==> src/rtl/hsv_core_pkg.sv <==
// rtl/hsv_core_pkg.sv - shared core types for commit, flush and commit-sink control
package hsv_core_pkg;

  typedef enum logic [2:0] {
    COMMIT_NEXT      = 3'd0,
    COMMIT_JUMP      = 3'd1,
    COMMIT_EXCEPTION = 3'd2,
    COMMIT_WFI       = 3'd3,
    COMMIT_MODE_RET  = 3'd4
  } commit_action_t;

  typedef struct packed {
    logic [31:0] pc;
    logic [4:0]  rd;
    logic        writeback;
  } commit_common_t;

  typedef struct packed {
    commit_common_t common;
    commit_action_t action;
    logic [31:0]    result;
    logic [31:0]    next_pc;
    logic [31:0]    trap_cause;
    logic [31:0]    trap_value;
  } commit_data_t;

  typedef enum logic [1:0] {
    RUN         = 2'd0,
    FLUSH_ENTER = 2'd1,
    FLUSH_EXIT  = 2'd2,
    WFI_WAIT    = 2'd3
  } commit_state_t;

  typedef enum logic [1:0] {
    FC_IDLE = 2'd0,
    FC_REQ  = 2'd1,
    FC_REL  = 2'd2
  } flush_state_t;

  function automatic logic is_redirect_action(commit_action_t a);
    return (a == COMMIT_JUMP) || (a == COMMIT_EXCEPTION) || (a == COMMIT_MODE_RET);
  endfunction

endpackage

==> src/rtl/hsv_core_commit_sink_if.sv <==
// rtl/hsv_core_commit_sink_if.sv - commit beat channel between a unit skid buffer and the sink
interface hsv_core_commit_sink_if;
  import hsv_core_pkg::*;

  commit_data_t commit_data;
  logic         valid_i;
  logic         ready_o;

  modport master (output commit_data, output valid_i, input ready_o);
  modport slave  (input commit_data, input valid_i, output ready_o);

endinterface

==> src/rtl/hsv_core_flush_ctrl.sv <==
// rtl/hsv_core_flush_ctrl.sv - four-phase flush req/ack initiator, shared with the control unit
module hsv_core_flush_ctrl
  import hsv_core_pkg::*;
(
  input  logic clk_core,
  input  logic rst_core,
  input  logic start,
  input  logic flush_ack,
  output logic flush_req,
  output logic busy
);

  flush_state_t state_q;
  flush_state_t state_d;

  always_ff @(posedge clk_core) begin
    if (rst_core) begin
      state_q <= FC_REQ;
    end else begin
      state_q <= state_d;
    end
  end

  // Request stays up until ack rises, then stays down until ack falls.
  always_comb begin
    state_d = state_q;
    case (state_q)
      FC_IDLE: if (start)      state_d = FC_REQ;
      FC_REQ:  if (flush_ack)  state_d = FC_REL;
      FC_REL:  if (!flush_ack) state_d = FC_IDLE;
      default:                 state_d = FC_REQ;
    endcase
  end

  assign flush_req = (state_q == FC_REQ);
  assign busy      = (state_q != FC_IDLE);

endmodule

==> src/rtl/hsv_core_commit_sink.sv <==
// rtl/hsv_core_commit_sink.sv - in-order commit receiver: RF writeback, redirects, traps, flush, WFI
module hsv_core_commit_sink
  import hsv_core_pkg::*;
#(
  parameter logic [31:0] RESET_PC = 32'h0000_0000,
  parameter int          RETIRE_W = 64
) (
  input  logic                 clk_core,
  input  logic                 rst_core,
  hsv_core_commit_sink_if.slave commit,
  output logic                 flush_req,
  input  logic                 flush_ack,
  output logic                 rf_wr_en,
  output logic [4:0]           rf_wr_addr,
  output logic [31:0]          rf_wr_data,
  output logic                 redirect_valid,
  output logic [31:0]          redirect_pc,
  input  logic [31:0]          mtvec,
  input  logic [31:0]          mepc,
  output logic                 trap_valid,
  output logic [31:0]          trap_cause,
  output logic [31:0]          trap_value,
  output logic [31:0]          trap_pc,
  output logic                 mode_ret,
  input  logic                 irq_pending,
  output logic                 halted,
  output logic [RETIRE_W-1:0]  retired
);

  commit_state_t        state_q;
  commit_state_t        state_d;
  commit_data_t         beat;
  logic                 accept;
  logic                 do_redirect;
  logic                 do_retire;
  logic                 flush_busy;
  logic [31:0]          trap_base;
  logic [RETIRE_W-1:0]  retired_q;

  assign beat           = commit.commit_data;
  // The flush controller must be idle before beats are taken again.
  assign commit.ready_o = (state_q == RUN) && !flush_busy;
  assign accept         = commit.valid_i && commit.ready_o;
  assign do_redirect    = accept && is_redirect_action(beat.action);
  assign do_retire      = accept && (beat.action != COMMIT_EXCEPTION);
  assign trap_base      = mtvec & ~32'h3;
  assign halted         = (state_q == WFI_WAIT);
  assign retired        = retired_q;

  hsv_core_flush_ctrl u_flush_ctrl (
    .clk_core  (clk_core),
    .rst_core  (rst_core),
    .start     (do_redirect),
    .flush_ack (flush_ack),
    .flush_req (flush_req),
    .busy      (flush_busy)
  );

  always_ff @(posedge clk_core) begin
    if (rst_core) begin
      state_q <= FLUSH_ENTER;
    end else begin
      state_q <= state_d;
    end
  end

  // Interrupts seen during a flush are left to the control unit.
  always_comb begin
    state_d = state_q;
    case (state_q)
      RUN: begin
        if (accept) begin
          if (is_redirect_action(beat.action)) begin
            state_d = FLUSH_ENTER;
          end else if (beat.action == COMMIT_WFI) begin
            state_d = WFI_WAIT;
          end
        end
      end
      FLUSH_ENTER: if (flush_ack)   state_d = FLUSH_EXIT;
      FLUSH_EXIT:  if (!flush_ack)  state_d = RUN;
      WFI_WAIT:    if (irq_pending) state_d = RUN;
      default:                      state_d = FLUSH_ENTER;
    endcase
  end

  always_ff @(posedge clk_core) begin
    if (rst_core) begin
      rf_wr_en       <= 1'b0;
      rf_wr_addr     <= 5'd0;
      rf_wr_data     <= 32'd0;
      redirect_valid <= 1'b0;
      redirect_pc    <= RESET_PC;
      trap_valid     <= 1'b0;
      trap_cause     <= 32'd0;
      trap_value     <= 32'd0;
      trap_pc        <= 32'd0;
      mode_ret       <= 1'b0;
      retired_q      <= '0;
    end else begin
      rf_wr_en       <= do_retire && beat.common.writeback && (beat.common.rd != 5'd0);
      redirect_valid <= do_redirect;
      trap_valid     <= accept && (beat.action == COMMIT_EXCEPTION);
      mode_ret       <= accept && (beat.action == COMMIT_MODE_RET);
      if (do_retire) begin
        rf_wr_addr <= beat.common.rd;
        rf_wr_data <= beat.result;
        retired_q  <= retired_q + RETIRE_W'(1);
      end
      if (accept) begin
        case (beat.action)
          COMMIT_JUMP: redirect_pc <= beat.next_pc;
          COMMIT_EXCEPTION: begin
            redirect_pc <= trap_base;
            trap_cause  <= beat.trap_cause;
            trap_value  <= beat.trap_value;
            trap_pc     <= beat.common.pc;
          end
          COMMIT_MODE_RET: redirect_pc <= mepc;
          default: ;
        endcase
      end
    end
  end

endmodule

==> src/flat_wrapper.sv <==
// flat-port wrapper written by rule: the top's interface ports become plain ports
module hsv_core_commit_sink_flat import hsv_core_pkg::*;
#(
  parameter logic [31:0] RESET_PC = 32'h0000_0000,
  parameter int          RETIRE_W = 64
)
  (clk_core, rst_core, flush_req, flush_ack, rf_wr_en, rf_wr_addr, rf_wr_data, redirect_valid, redirect_pc, mtvec, mepc, trap_valid, trap_cause, trap_value, trap_pc, mode_ret, irq_pending, halted, retired, commit_commit_data, commit_valid_i, commit_ready_o);
  hsv_core_commit_sink_if commit_i ();
  input  logic clk_core;
  input  logic rst_core;
  output logic flush_req;
  input  logic flush_ack;
  output logic rf_wr_en;
  output logic [4:0] rf_wr_addr;
  output logic [31:0] rf_wr_data;
  output logic redirect_valid;
  output logic [31:0] redirect_pc;
  input  logic [31:0] mtvec;
  input  logic [31:0] mepc;
  output logic trap_valid;
  output logic [31:0] trap_cause;
  output logic [31:0] trap_value;
  output logic [31:0] trap_pc;
  output logic mode_ret;
  input  logic irq_pending;
  output logic halted;
  output logic [RETIRE_W-1:0] retired;
  input wire logic [$bits(commit_i.commit_data)-1:0] commit_commit_data;
  input wire logic [$bits(commit_i.valid_i)-1:0] commit_valid_i;
  output wire logic [$bits(commit_i.ready_o)-1:0] commit_ready_o;
  assign commit_i.commit_data = commit_commit_data;
  assign commit_i.valid_i = commit_valid_i;
  assign commit_ready_o = commit_i.ready_o;
  hsv_core_commit_sink #(.RESET_PC(RESET_PC), .RETIRE_W(RETIRE_W)) u_core (.clk_core(clk_core), .rst_core(rst_core), .commit(commit_i), .flush_req(flush_req), .flush_ack(flush_ack), .rf_wr_en(rf_wr_en), .rf_wr_addr(rf_wr_addr), .rf_wr_data(rf_wr_data), .redirect_valid(redirect_valid), .redirect_pc(redirect_pc), .mtvec(mtvec), .mepc(mepc), .trap_valid(trap_valid), .trap_cause(trap_cause), .trap_value(trap_value), .trap_pc(trap_pc), .mode_ret(mode_ret), .irq_pending(irq_pending), .halted(halted), .retired(retired));
endmodule
==> config.mk <==
export PLATFORM = asap7
export DESIGN_NAME = hsv_core_commit_sink_flat
export DESIGN_NICKNAME = d
export VERILOG_FILES = /design/src/rtl/hsv_core_pkg.sv /design/src/rtl/hsv_core_commit_sink_if.sv /design/src/rtl/hsv_core_flush_ctrl.sv /design/src/rtl/hsv_core_commit_sink.sv /design/src/flat_wrapper.sv
export SDC_FILE = /design/constraint.sdc
export NUM_CORES = 1
export LEC_CHECK = 0
export ABC_CLOCK_PERIOD_IN_PS = 440
export BUFFER_PORTS_ARGS = -buffer_cell BUFx4_ASAP7_75t_R
export CAP_MARGIN = 5
export CORE_MARGIN = 1
export CORE_UTILIZATION = 40
export CORNER = BC
export CTS_CLUSTER_SIZE = 16
export DETAILED_ROUTE_END_ITERATION = 6
export PLACE_DENSITY_LB_ADDON = 0.1
export SETUP_SLACK_MARGIN = 2.0
export SLEW_MARGIN = 20
export SYNTH_ARGS = -nofsm -noshare
export SYNTH_HDL_FRONTEND = slang
export SYNTH_SLANG_ARGS = --single-unit
==> constraint.sdc <==
# times in ps, capacitances in fF
create_clock -name clk_core -period 440 [get_ports clk_core]
set_clock_uncertainty 15 [all_clocks]
set_input_delay 88 -clock clk_core [delete_from_list [all_inputs] [get_ports clk_core]]
set_output_delay 88 -clock clk_core [all_outputs]
set_load 1 [all_outputs]
* Word level (Yosys, flattened, before mapping)
Cells that the tools add are included.
** Operators by class
- Add/subtract/negate cells :: 1
- Equal/unequal tests :: 18
- Multiplexer cells :: 10
- Reductions and logical operators :: 20
** Operator list (number)
- 32-bit case mux with 3 select lines :: 1
- 64-bit by 1-bit adder with 64-bit output (second input constant) :: 1
- 2-bit 2-to-1 mux :: 7
- 1-bit logical AND :: 8
- 2-bit != test (second input constant) :: 4
- 2-bit case mux with 4 select lines :: 1
- 2-bit equality test (second input constant) :: 3
- 3-bit by 2-bit equality test with 1-bit output (second input constant) :: 2
- 2-bit by 1-bit != test with 1-bit output (second input constant) :: 3
- 2-bit case mux with 3 select lines :: 1
- 5-bit AND reduction :: 1
- 5-bit nonzero test :: 1
- 2-bit by 1-bit equality test with 1-bit output (second input constant) :: 2
- 2-bit zero test :: 2
- 2-bit AND reduction :: 2
- 3-bit by 1-bit equality test with 1-bit output (second input constant) :: 1
- 3-bit equality test (second input constant) :: 1
- 3-bit by 2-bit != test with 1-bit output (second input constant) :: 1
- 3-bit != test (second input constant) :: 1
- 3-bit AND reduction :: 1
- 3-bit nonzero test :: 1
- 1-bit logical OR :: 2
- 2-bit nonzero test :: 1
- 1-bit zero test :: 1
** Word-level totals
- Flip-flop bits (word level) :: 237
- Output and inout port bits :: 236

* Depth between registers and ports, before layout
Gate-level depths: netlist of run 1.
- Depth in word-level cells :: 7
- Gate-level depth with buffers :: 8

* Hierarchy
A second synthesis of run 1 with hierarchy kept.
** Unflattened totals
- Cell total of the unflattened synthesis :: 1280
- Area, all modules :: 159.680 µm²
** Modules (own cells, without submodules)
- hsv_core_commit_sink :: instances 1, cells an instance 1267, area each 158.178 µm²
- hsv_core_flush_ctrl :: instances 1, cells an instance 13, area each 1.502 µm²

* Worst setup path after synthesis of run 1
Ideal clock, no wire load.
- Kind :: input -> register
- From :: input port commit_commit_data[130]
- To :: register u_core.trap_pc[0]
- Library setup time :: 10.1 ps
- Arrival time :: 256.2 ps
- Setup slack :: 158.7 ps
- Cell stages on the path :: 8
- Cell sequence :: BUFx4f > NOR2x1 > AND2x2 > BUFx3 > BUFx2 > BUFx2 > AO21x1 > OA211x2
** On the way
- Longest elaborated chain between the ends :: 2
** Ends and longest elaborated chain
- from (decl) :: line flat_wrapper.sv:28 : input wire logic [$bits(commit_i.commit_data)-1:0] commit_commit_data;
- 3-bit by 2-bit equality test with 1-bit output :: line hsv_core_commit_sink.sv:111 : case (beat.action)
- 2-bit AND reduction (no line)
- to (signal assigned) :: line hsv_core_commit_sink.sv:117 : trap_pc <= beat.common.pc;
- to (decl) :: line hsv_core_commit_sink.sv:23 : output logic [31:0] trap_pc,
Every way passes these cells.
A chain may end at the register's enable or synchronous reset.

* Worst setup path in the final report of run 1
- From :: input port commit_commit_data[130]
- To :: register u_core.trap_value[22]
** On the way
- Longest elaborated chain between the ends :: 2
** Ends and longest elaborated chain
- 3-bit by 2-bit equality test with 1-bit output :: line hsv_core_commit_sink.sv:111
- 2-bit AND reduction (no line)
- to (signal assigned) :: line hsv_core_commit_sink.sv:116 : trap_value <= beat.trap_value;
- to (decl) :: line hsv_core_commit_sink.sv:22 : output logic [31:0] trap_value,
Every way passes these cells.

==> results.py, run 1 <==
metrics = {
    "outcome": {
        "status": "finished clean",
    },
    "placement": {
        "dpl_cell_area_um2": 217,
        "io_buffers": 471,
        "gp_congestion": 0.552,
        "hpwlAfterDp_um": 3790,
        "place_ws_ps": 71.7,
    },
    "synthesis": {
        "synth_cell_types": 35,
        "ys_warn_count": 1,
        "synth_nets": 1627,
        "ys_ff_latch": 237,
        "syn_avg_cell_area_um2": 0.123,
        "yosysSeqAreaShare": 0.403,
        "synthCells": 1389,
        "synth_area_um2": 172,
    },
    "floorplanning": {
        "dieArea_um2": 516,
        "fp.dieW_um": 22.7,
        "die_y_um": 22.7,
        "coreArea_um2": 423,
        "fp-row-count": 76,
        "ioPinCount": 474,
        "initial_utilization": 0.405,
    },
    "final_layout": {
        "multi_input_area_um2": 82.5,
        "finalInstanceArea_um2": 223,
        "utilization": 0.527,
        "nets": 2027,
        "diodes": 0,
        "area_growth_pct": 30.1,
        "seq_area_um2": 69.1,
        "drive_above_1_share": 0.466,
        "fill_cells": 2269,
    },
    "worst_hold_path": {
        "hold_depth": 2,
        "hp-class": "in2reg",
        "holdCritStartpoint": "commit_commit_data[131]",
    },
    "drt": {
        "ant_nets": 0,
        "firstDrtPassIters": 4,
        "vias": 14500,
        "drt_first_iter_violations": 418,
        "remaining_drc_errors": 0,
        "viasPerCell": 7.43,
        "wl_m3_um": 2160,
        "routed_wl_um": 5160,
        "wl_per_cell_um": 2.64,
        "route.m4.wl_um": 750,
        "wl_m2_um": 1940,
    },
    "critical_path": {
        "crit_end": "u_core.trap_value[22]",
        "reg2reg_slack_ps": 151,
        "timing.rr.start": "u_core.state_q[1]",
        "r2r-end": "u_core.retired[48]",
        "path_max_fanout": 97,
        "worst_setup_path_start_kind": "input port",
        "cp_cell_sequence": "BUFx4, NOR2x1, AND2x2, BUFx6f, AO21x1, OA211x2",
        "critical_path.startpoint": "commit_commit_data[130]",
        "crit_buf_inv": 2,
        "critPathMaxStageDelay_ps": 53,
        "slowest_stage": "AND2x2",
        "worst_ep_arrival_time_ps": 355,
        "crit_type": "in2reg",
        "endpoint_kind": "flip-flop",
        "ff2ff_path_depth": 5,
        "cp.depth": 6,
        "critical_path_required_ps": 495,
        "critPathTopFamily": "simple AND/OR/NAND/NOR gates",
    },
    "timing": {
        "setup_violations": 0,
        "relSlewSlack": 0.483,
        "tightest_slew_ps": 165,
        "tns_ps": 0,
        "fmax_mhz": 3330,
        "period_share": 0.682,
        "period_minus_slack_ps": 300,
        "rsz0062_at_grt": "false",
        "fin_ws_ps": 140,
        "hold_violations": 0,
        "slew_violations": 0,
    },
    "global_route": {
        "grt-ovfl-total": 0,
        "grt_max_degree": 98,
        "grt_pass1_wl_um": 7560,
        "grt_pass1_vias": 13300,
        "grt_usage": 0.115,
    },
    "clock_tree": {
        "cts.repair.resized": 0,
        "clock_latency_ps": 74,
        "clockRootBuffer": "BUFx4",
        "cts_buffer_depth": 3,
        "htreeDepth": 1,
        "post_cts.repair.setup_buffers": 0,
        "cts.clk_slew.worst_paths_ps": 12,
        "cts_sinks": 237,
        "cts_hold_buf": 0,
        "cts-buffers-inserted": 29,
        "cts_tree": "done",
    },
    "power_and_ir_drop": {
        "peakVddDrop_v": 0.00345,
        "p_leak_nw": 156,
        "powerDensity_nw_per_um2": 7420,
    },
    "job": {
        "maxCapViolations": 0,
    },
}
registers in the layout (all words and copies together), names as in the netlist:
register                     cells
u_core.trap_value               32
u_core.rf_wr_data               32
u_core.trap_pc                  32
u_core.mode_ret                  1
u_core.rf_wr_en                  1
u_core.trap_valid                1
u_core.retired                  64
u_core.rf_wr_addr                5
u_core.u_flush_ctrl.state_q      2
u_core.state_q                   2
u_core.trap_cause               32
u_core.redirect_pc              32
u_core.redirect_valid            1
how the worst min path moves through the flow:
stage,end,slack [ps]
2_1_floorplan,u_core.retired[0],35
3_3_place_gp,u_core.rf_wr_data[16],36
3_5_place_dp,u_core.rf_wr_addr[3],36
4_1_cts,u_core.rf_wr_en,10
5_1_grt,u_core.rf_wr_en,7
6_report,u_core.rf_wr_en,14
power by group:
part	internal, mW	switching (mW)	leakage, nW	total (mW)
sequential	0.829	0.00558	39.0	0.835
combinational	0.110	0.0661	111	0.176
clock	0.355	0.292	5.28	0.647
cells in the mapped netlist:
library cell / count / area (um2)
BUFx3: 9 / 0.787
AOI21x1: 6 / 0.700
OR5x1: 29 / 3.38
XOR2x2: 1 / 0.160
OA211x2: 169 / 19.7
AND2x2: 18 / 1.57
NAND3x1: 1 / 0.160
OR3x1: 51 / 4.46
DFFHQNx1: 237 / 69.1
OR3x2: 1 / 0.102
AO31x2: 10 / 2.33
BUFx2: 100 / 7.29
OR4x1: 61 / 6.23
AND3x2: 4 / 0.408
AND3x1: 40 / 3.50
AOI211x1: 2 / 0.350
BUFx6f: 4 / 0.583
AND5x2: 2 / 0.583
AND4x1: 7 / 0.714
AO21x1: 139 / 12.2
OA31x2: 5 / 1.09
INVx1: 253 / 11.1
NAND2x1: 42 / 3.67
BUFx4f: 2 / 0.233
OAI21x1: 19 / 2.22
OR4x2: 1 / 0.117
OR2x2: 68 / 5.95
OA21x2: 13 / 1.33
AO221x1: 2 / 0.292
NOR3x1: 12 / 1.92
AND5x1: 6 / 0.700
AO32x1: 31 / 3.62
XNOR2x2: 15 / 2.41
NOR2x1: 28 / 2.45
AOI22x1: 1 / 0.146
stage by stage:
step / std cells / power, mW / hold slack (ps)
after floorplan: 1389 / 0.940 / 34.6
after global routing: 1956 / 1.70 / 6.93
final: 1956 / 1.66 / 14.0
after detailed placement: 1910 / 1.04 / 36.1
after global placement: 1910 / 1.04 / 36.1
after CTS: 1956 / 1.67 / 9.68
cell usage in the layout, fill, tap and decap left out, types with 6 or more instances in the layout:
cell	count
NOR3x1	12
BUFx3	6
AO21x1	138
OAI21x1	19
BUFx2	12
AO32x1	31
NAND2x1	41
AND4x1	7
AND2x2	18
AND5x1	6
OR3x1	51
NOR2x1	28
AOI21x1	6
BUFx4	474
BUFx8	26
AND3x1	40
OR2x2	68
OA21x2	13
OA211x2	169
DFFHQNx1	237
AO31x2	10
INVx1	252
XNOR2x2	15
OR5x1	29
OR4x1	61
BUFx6f	7
final cells by class:
class                      instances  share of cell area
clock buffer                      46              0.0288
inverter                         253              0.0497
multi-input combinational        784               0.370
sequential                       237               0.310
tap                              152              0.0199
timing repair buffer             484               0.222
routing by layer:
layer | track usage | up-vias
M1 | - | 5620
M2 | 0.264 | 7592
M3 | 0.206 | 1008
M4 | 0.0601 | 305
M5 | 0.0352 | 6
M6 | 0 | 0
M7 | 0 | -
cells by family (layout without fill, tap and decap cells):
logic type	Yosys count	in the layout	synth area share
AOI/OAI and AO/OA	397	397	0.256
xor gates and xnor gates	16	16	0.0150
buffers and inverters	368	783	0.116
DFF	237	237	0.403
and+or+nand+nor	371	371	0.209
Note: power is estimated with default switching activity, not from simulation.
==> inputs of run 2 (changes only) <==
- ABC_CLOCK_PERIOD_IN_PS: 440 -> 290
- clock period: 440 -> 290 ps (I/O delays scaled with it)
==> run 2 against run 1 <==
Effect of this change: worst hold slack worse by 9.1 ps; sequential cell count unchanged; critical path depth down 1; critical path type is now reg2reg; count of clock-buffer cells in the layout up 4; first-iteration DRC count down 1.4%; non-clock buffer count up 213; clock power up 75%; setup slack worse by 120 ps; power up 64%; die area unchanged.
==> results.py, run 2 (synthesis gave the netlist of run 1 again) <==
metrics = {
    "floorplanning": {
        "fp.dieW_um": 22.7,
        "coreArea_um2": 423,
        "die_y_um": 22.7,
        "ioPinCount": 474,
        "initial_utilization": 0.405,
        "fp-row-count": 76,
        "dieArea_um2": 516,
    },
    "final_layout": {
        "utilization": 0.568,
        "diodes": 0,
        "layout_commonest_cell": "BUFx4",
        "drive_above_1_share": 0.523,
        "nets": 2240,
        "finalInstanceArea_um2": 241,
        "seq_area_um2": 69.1,
        "multi_input_area_um2": 82.5,
        "final_cell_mix": "BUFx4 (474), INVx1 (252), DFFHQNx1 (237), BUFx2 (192), OA211x2 (169)",
        "area_growth_pct": 40.2,
        "fill_cells": 2207,
        "largest_reg_flops": 64,
    },
    "timing": {
        "whs_ps": 4.90,
        "relSlewSlack": 0.619,
        "rsz0062_at_grt": "false",
        "tns_ps": 0,
        "setup_violations": 0,
        "period_share": 0.922,
        "fmax_mhz": 3740,
        "period_minus_slack_ps": 267,
        "hold_violations": 0,
        "slew_violations": 0,
        "tightest_slew_ps": 122,
    },
    "clock_tree": {
        "clockRootBuffer": "BUFx4",
        "cts.clk_slew.worst_paths_ps": 12,
        "cts_tree": "done",
        "cts_buffer_depth": 3,
        "cts_hold_buf": 101,
        "cts.repair.resized": 0,
        "post_cts.repair.setup_buffers": 0,
        "cts-buffers-inserted": 29,
        "clock_latency_ps": 76,
        "cts_sinks": 237,
        "htreeDepth": 1,
    },
    "outcome": {
        "status": "finished clean",
    },
    "placement": {
        "hpwlAfterDp_um": 3910,
        "io_buffers": 471,
        "gp_congestion": 0.555,
        "dpl_cell_area_um2": 219,
    },
    "critical_path": {
        "path_max_fanout": 10,
        "worst_ep_arrival_time_ps": 314,
        "critical_path_required_ps": 337,
        "endpoint_kind": "flip-flop",
        "worst_setup_path_start_kind": "flip-flop",
        "crit_type": "reg2reg",
    },
    "power_and_ir_drop": {
        "powerDensity_nw_per_um2": 11300,
        "p_leak_nw": 169,
        "peakVddDrop_v": 0.00627,
        "power_mw": 2.72,
    },
    "drt": {
        "viasPerCell": 7.23,
        "vias": 15700,
        "firstDrtPassIters": 4,
        "wl_per_cell_um": 2.48,
        "ant_nets": 0,
        "remaining_drc_errors": 0,
        "drt_first_iter_violations": 412,
        "routed_wl_um": 5400,
    },
    "global_route": {
        "grt_usage": 0.118,
        "grt-ovfl-total": 0,
        "grt_pass1_vias": 14000,
        "grt_max_degree": 98,
        "grt_pass1_wl_um": 7800,
    },
    "job": {
        "maxCapViolations": 0,
    },
    "worst_hold_path": {
        "hp-class": "in2reg",
    },
}
[run 2: changes by cell type in the layout (fill, tap and decap cells not counted)]
cell / previous run / this run
BUFx2: 12 / 192
BUFx12: 1 / 5
BUFx4f: 4 / 10
BUFx3: 6 / 32
BUFx6f: 7 / 8
INVx3: 1 / 3
[run 2: final timing paths]
kind                         startpoint                    end  slack [ps]  depth (start not counted)
setup reg to reg      u_core.retired[8]     u_core.retired[47]          23                          5
hold / removal                 rst_core      u_core.retired[8]           5                          3
hold reg to reg   u_core.rf_wr_data[11]  u_core.rf_wr_data[11]          36                          2
setup / recovery      u_core.retired[8]     u_core.retired[47]          23                          5
[run 2: where the power goes]
group | internal [mW] | switching (mW) | total [mW] | leakage (nW)
Combinational | 0.211 | 0.119 | 0.330 | 123
Clock | 0.657 | 0.471 | 1.13 | 6.56
Sequential | 1.26 | 0.00860 | 1.27 | 39.0
[run 2: metal layers]
metal,wire length (um),GRT usage
M7,0,0
M6,0,0
M5,332,0.0379
M4,775,0.0527
M3,2310,0.211
M2,1980,0.278
[run 2: critical path: stages, from the launching register on]
cell and delay (ps):
DFFHQNx1 56, OR4x2 49, OR2x2 21, OR5x1 59, OR5x1 42, OAI21x1 7
[run 2: final cells by class]
cell class              count  area share
multi-input cells         784       0.343
flip-flops and latches    237       0.287
repair buffers            697       0.273
inverters                 253      0.0461
clock buffers              50      0.0317
well taps                 152      0.0184
clock inverters             2    0.000606
[run 2: stage by stage]
| stage | setup slack (ps) | std cells |
|---|---|---|
| 2_1_floorplan | 38.7 | 1389 |
| 5_1_grt | 14.0 | 2175 |
| 4_1_cts | 18.6 | 2090 |
| 3_5_place_dp | 17.8 | 1937 |
| 6_report | 22.6 | 2175 |
| 3_3_place_gp | 20.9 | 1937 |
==> inputs of run 3 (changes only) <==
- ABC_AREA: unset -> 1
- CAP_MARGIN: 5 -> 0
==> run 3 against run 2 <==
Effect of this change: sequential share of layout area down 1.1 points; design area up 4.0%; non-clock buffer count up 52.
==> results.py, run 3 <==
metrics = {
    "synthesis": {
        "synth-main-ff-cell": "DFFHQNx1",
        "synth_area_um2": 175,
        "syn_avg_cell_area_um2": 0.120,
        "async_reset_ff_frac": 0,
        "ys_ff_latch": 237,
        "synthTopCellsByArea": "DFFHQNx1 (39%), NAND2x1 (10%), NOR2x1 (8.3%)",
        "ys_warn_count": 1,
        "yosys.area.top_type": "DFFHQNx1",
        "yosysSeqAreaShare": 0.394,
        "synth_nets": 1695,
        "synth_cell_types": 30,
        "synth_common_cells": "INVx1 (261), DFFHQNx1 (237), NAND2x1 (203)",
        "yosysMostFrequentCell": "INVx1",
        "synth_top_area_share": 0.394,
        "synthCells": 1457,
    },
    "global_route": {
        "grt_pass1_wl_um": 7440,
        "grt-ovfl-total": 0,
        "grt_max_degree": 65,
        "grt_pass1_vias": 14100,
        "grt_usage": 0.108,
    },
    "drt": {
        "ant_nets": 0,
        "wl_m2_um": 1910,
        "vias": 15100,
        "wl_m3_um": 2170,
        "firstDrtPassIters": 4,
        "remaining_drc_errors": 0,
        "route.m4.wl_um": 553,
        "routed_wl_um": 4910,
        "drt_first_iter_violations": 336,
        "wl_per_cell_um": 2.11,
        "viasPerCell": 6.49,
    },
    "power_and_ir_drop": {
        "p_leak_nw": 162,
        "pwr-share-comb": 0.140,
        "power.internal_mw": 2.11,
        "p_seq_frac": 0.470,
        "clockPowerShare": 0.391,
        "netSwitchingFraction": 0.221,
        "powerDensity_nw_per_um2": 10800,
        "p_sw_mw": 0.600,
        "peakVddDrop_v": 0.00543,
    },
    "placement": {
        "hpwlAfterDp_um": 3640,
        "dp.cells": 2025,
        "gp_congestion": 0.567,
        "io_buffers": 471,
    },
    "critical_path": {
        "critical_path_required_ps": 217,
        "crit_type": "reg2out",
        "timing.rr.start": "u_core.u_flush_ctrl.state_q[1]",
        "worst_setup_path_start_kind": "flip-flop",
        "worst_ep_arrival_time_ps": 192,
        "cp_cell_sequence": "NAND2x2, NOR2x1, BUFx4",
        "path_max_fanout": 5,
        "r2r-end": "u_core.retired[59]",
        "critPathTopFamily": "flip-flops",
        "endpoint_kind": "primary output",
        "slowest_stage": "DFFHQNx1",
        "crit_buf_inv": 1,
        "critPathMaxStageDelay_ps": 55,
        "reg2reg_slack_ps": 27,
        "ff2ff_path_depth": 8,
    },
    "outcome": {
        "status": "finished clean",
    },
    "clock_tree": {
        "cts_tree": "done",
        "clockRootBuffer": "BUFx4",
        "cts-buffers-inserted": 29,
        "cts.repair.resized": 0,
        "cts_sinks": 237,
        "cts.clk_slew.worst_paths_ps": 13,
        "cts_buffer_depth": 3,
        "clock_latency_ps": 75,
        "post_cts.repair.setup_buffers": 0,
        "htreeDepth": 1,
    },
    "floorplanning": {
        "die_y_um": 22.9,
        "fp.dieW_um": 22.9,
        "dieArea_um2": 526,
        "fp-row-count": 77,
        "initial_utilization": 0.404,
        "coreArea_um2": 434,
        "ioPinCount": 474,
    },
    "timing": {
        "slew_violations": 0,
        "tightest_slew_ps": 102,
        "relSlewSlack": 0.682,
        "tns_ps": 0,
        "period_share": 0.914,
        "setup_violations": 0,
        "rsz0062_at_grt": "false",
        "fmax_mhz": 3770,
        "hold_violations": 0,
        "period_minus_slack_ps": 265,
    },
    "final_layout": {
        "fin_cells": 2325,
        "diodes": 0,
        "area_growth_pct": 42.6,
        "drive_above_1_share": 0.499,
        "nets": 2390,
        "largest_reg_flops": 64,
        "layout_commonest_cell": "BUFx4",
        "final_cell_mix": "BUFx4 (474), INVx1 (260), BUFx2 (259), DFFHQNx1 (237), NAND2x1 (202)",
    },
    "worst_hold_path": {
        "whs_endpoint": "u_core.trap_cause[10]",
        "hp-class": "in2reg",
        "hold_depth": 3,
        "holdCritStartpoint": "commit_commit_data[42]",
    },
    "job": {
        "maxCapViolations": 0,
    },
}
run 3: power by group through the flow:
| stage | sequential [mW] | clock, mW | combinational, mW |
|---|---|---|---|
| 2_1_floorplan | 1.31 | 0 | 0.145 |
| 3_3_place_gp | 1.31 | 0 | 0.297 |
| 3_5_place_dp | 1.31 | 0 | 0.299 |
| 4_1_cts | 1.27 | 1.08 | 0.359 |
| 5_1_grt | 1.27 | 1.12 | 0.395 |
| 6_report | 1.27 | 1.06 | 0.379 |
run 3: area by class of cell:
cell class                      instances  area, um2
Clock buffer                           50       7.23
Fill cell                            2352        184
Inverter                              262       11.5
Multi-Input combinational cell        873       88.5
Sequential cell                       237       69.1
Tap cell                              154       4.49
Timing Repair Buffer                  749       69.3
run 3: logic make-up (layout without fill, tap and decap cells):
kind of cell    Yosys count  after routing  synth area share
compound gates          369            369             0.234
buf+inv                 347           1061             0.102
flops                   237            237             0.394
simple gates            504            504             0.270
run 3: per-layer routing:
metal  vias to the layer above  track usage  share of wire
M7                           -            0        0.00020
M6                           2            0              0
M5                           2       0.0350          0.056
M4                         304       0.0401           0.11
M3                         931        0.202           0.44
M2                        7789        0.253           0.39
M1                        6059            -              -
run 3: worst reg2reg max path, stage by stage (launching register included):
cell      delay (ps)
DFFHQNx1          47
NAND2x1           28
NOR3x2            27
NAND2x2           33
NOR2x2            37
NAND3x1           36
OAI21x1           14
NAND2x1           11
NOR2x1            10
run 3: stage by stage:
stage               hold slack, ps  instance area (um2)  utilization  total power, mW  setup slack, ps
floorplan                     26.5                  175            -             1.45             44.0
global placement              28.3                  225        0.517             1.61             19.4
detailed placement            28.4                  225        0.517             1.61             18.1
CTS                         0.0894                  245        0.564             2.71             19.0
global route                -0.639                  250        0.576             2.79             11.9
finish                        6.15                  250        0.576             2.71             25.0
run 3: how the worst max path moves through the flow:
stage	from	endpoint	slack, ps	cells after the start
after floorplan	commit_commit_data[130]	u_core.retired[49]	44	9
after global placement	commit_valid_i	u_core.retired[59]	19	9
after detailed placement	commit_valid_i	u_core.retired[59]	18	9
after CTS	u_core.state_q[0]	commit_ready_o	19	3
after global routing	u_core.state_q[0]	commit_ready_o	12	3
final	u_core.state_q[0]	commit_ready_o	25	3
run 3: what timing repair did:
item / 4_1_cts / 5_1_grt
hold buffers: 183 / 67
setup endpoints to repair: 0 / 0
hold endpoints to repair: 164 / 66
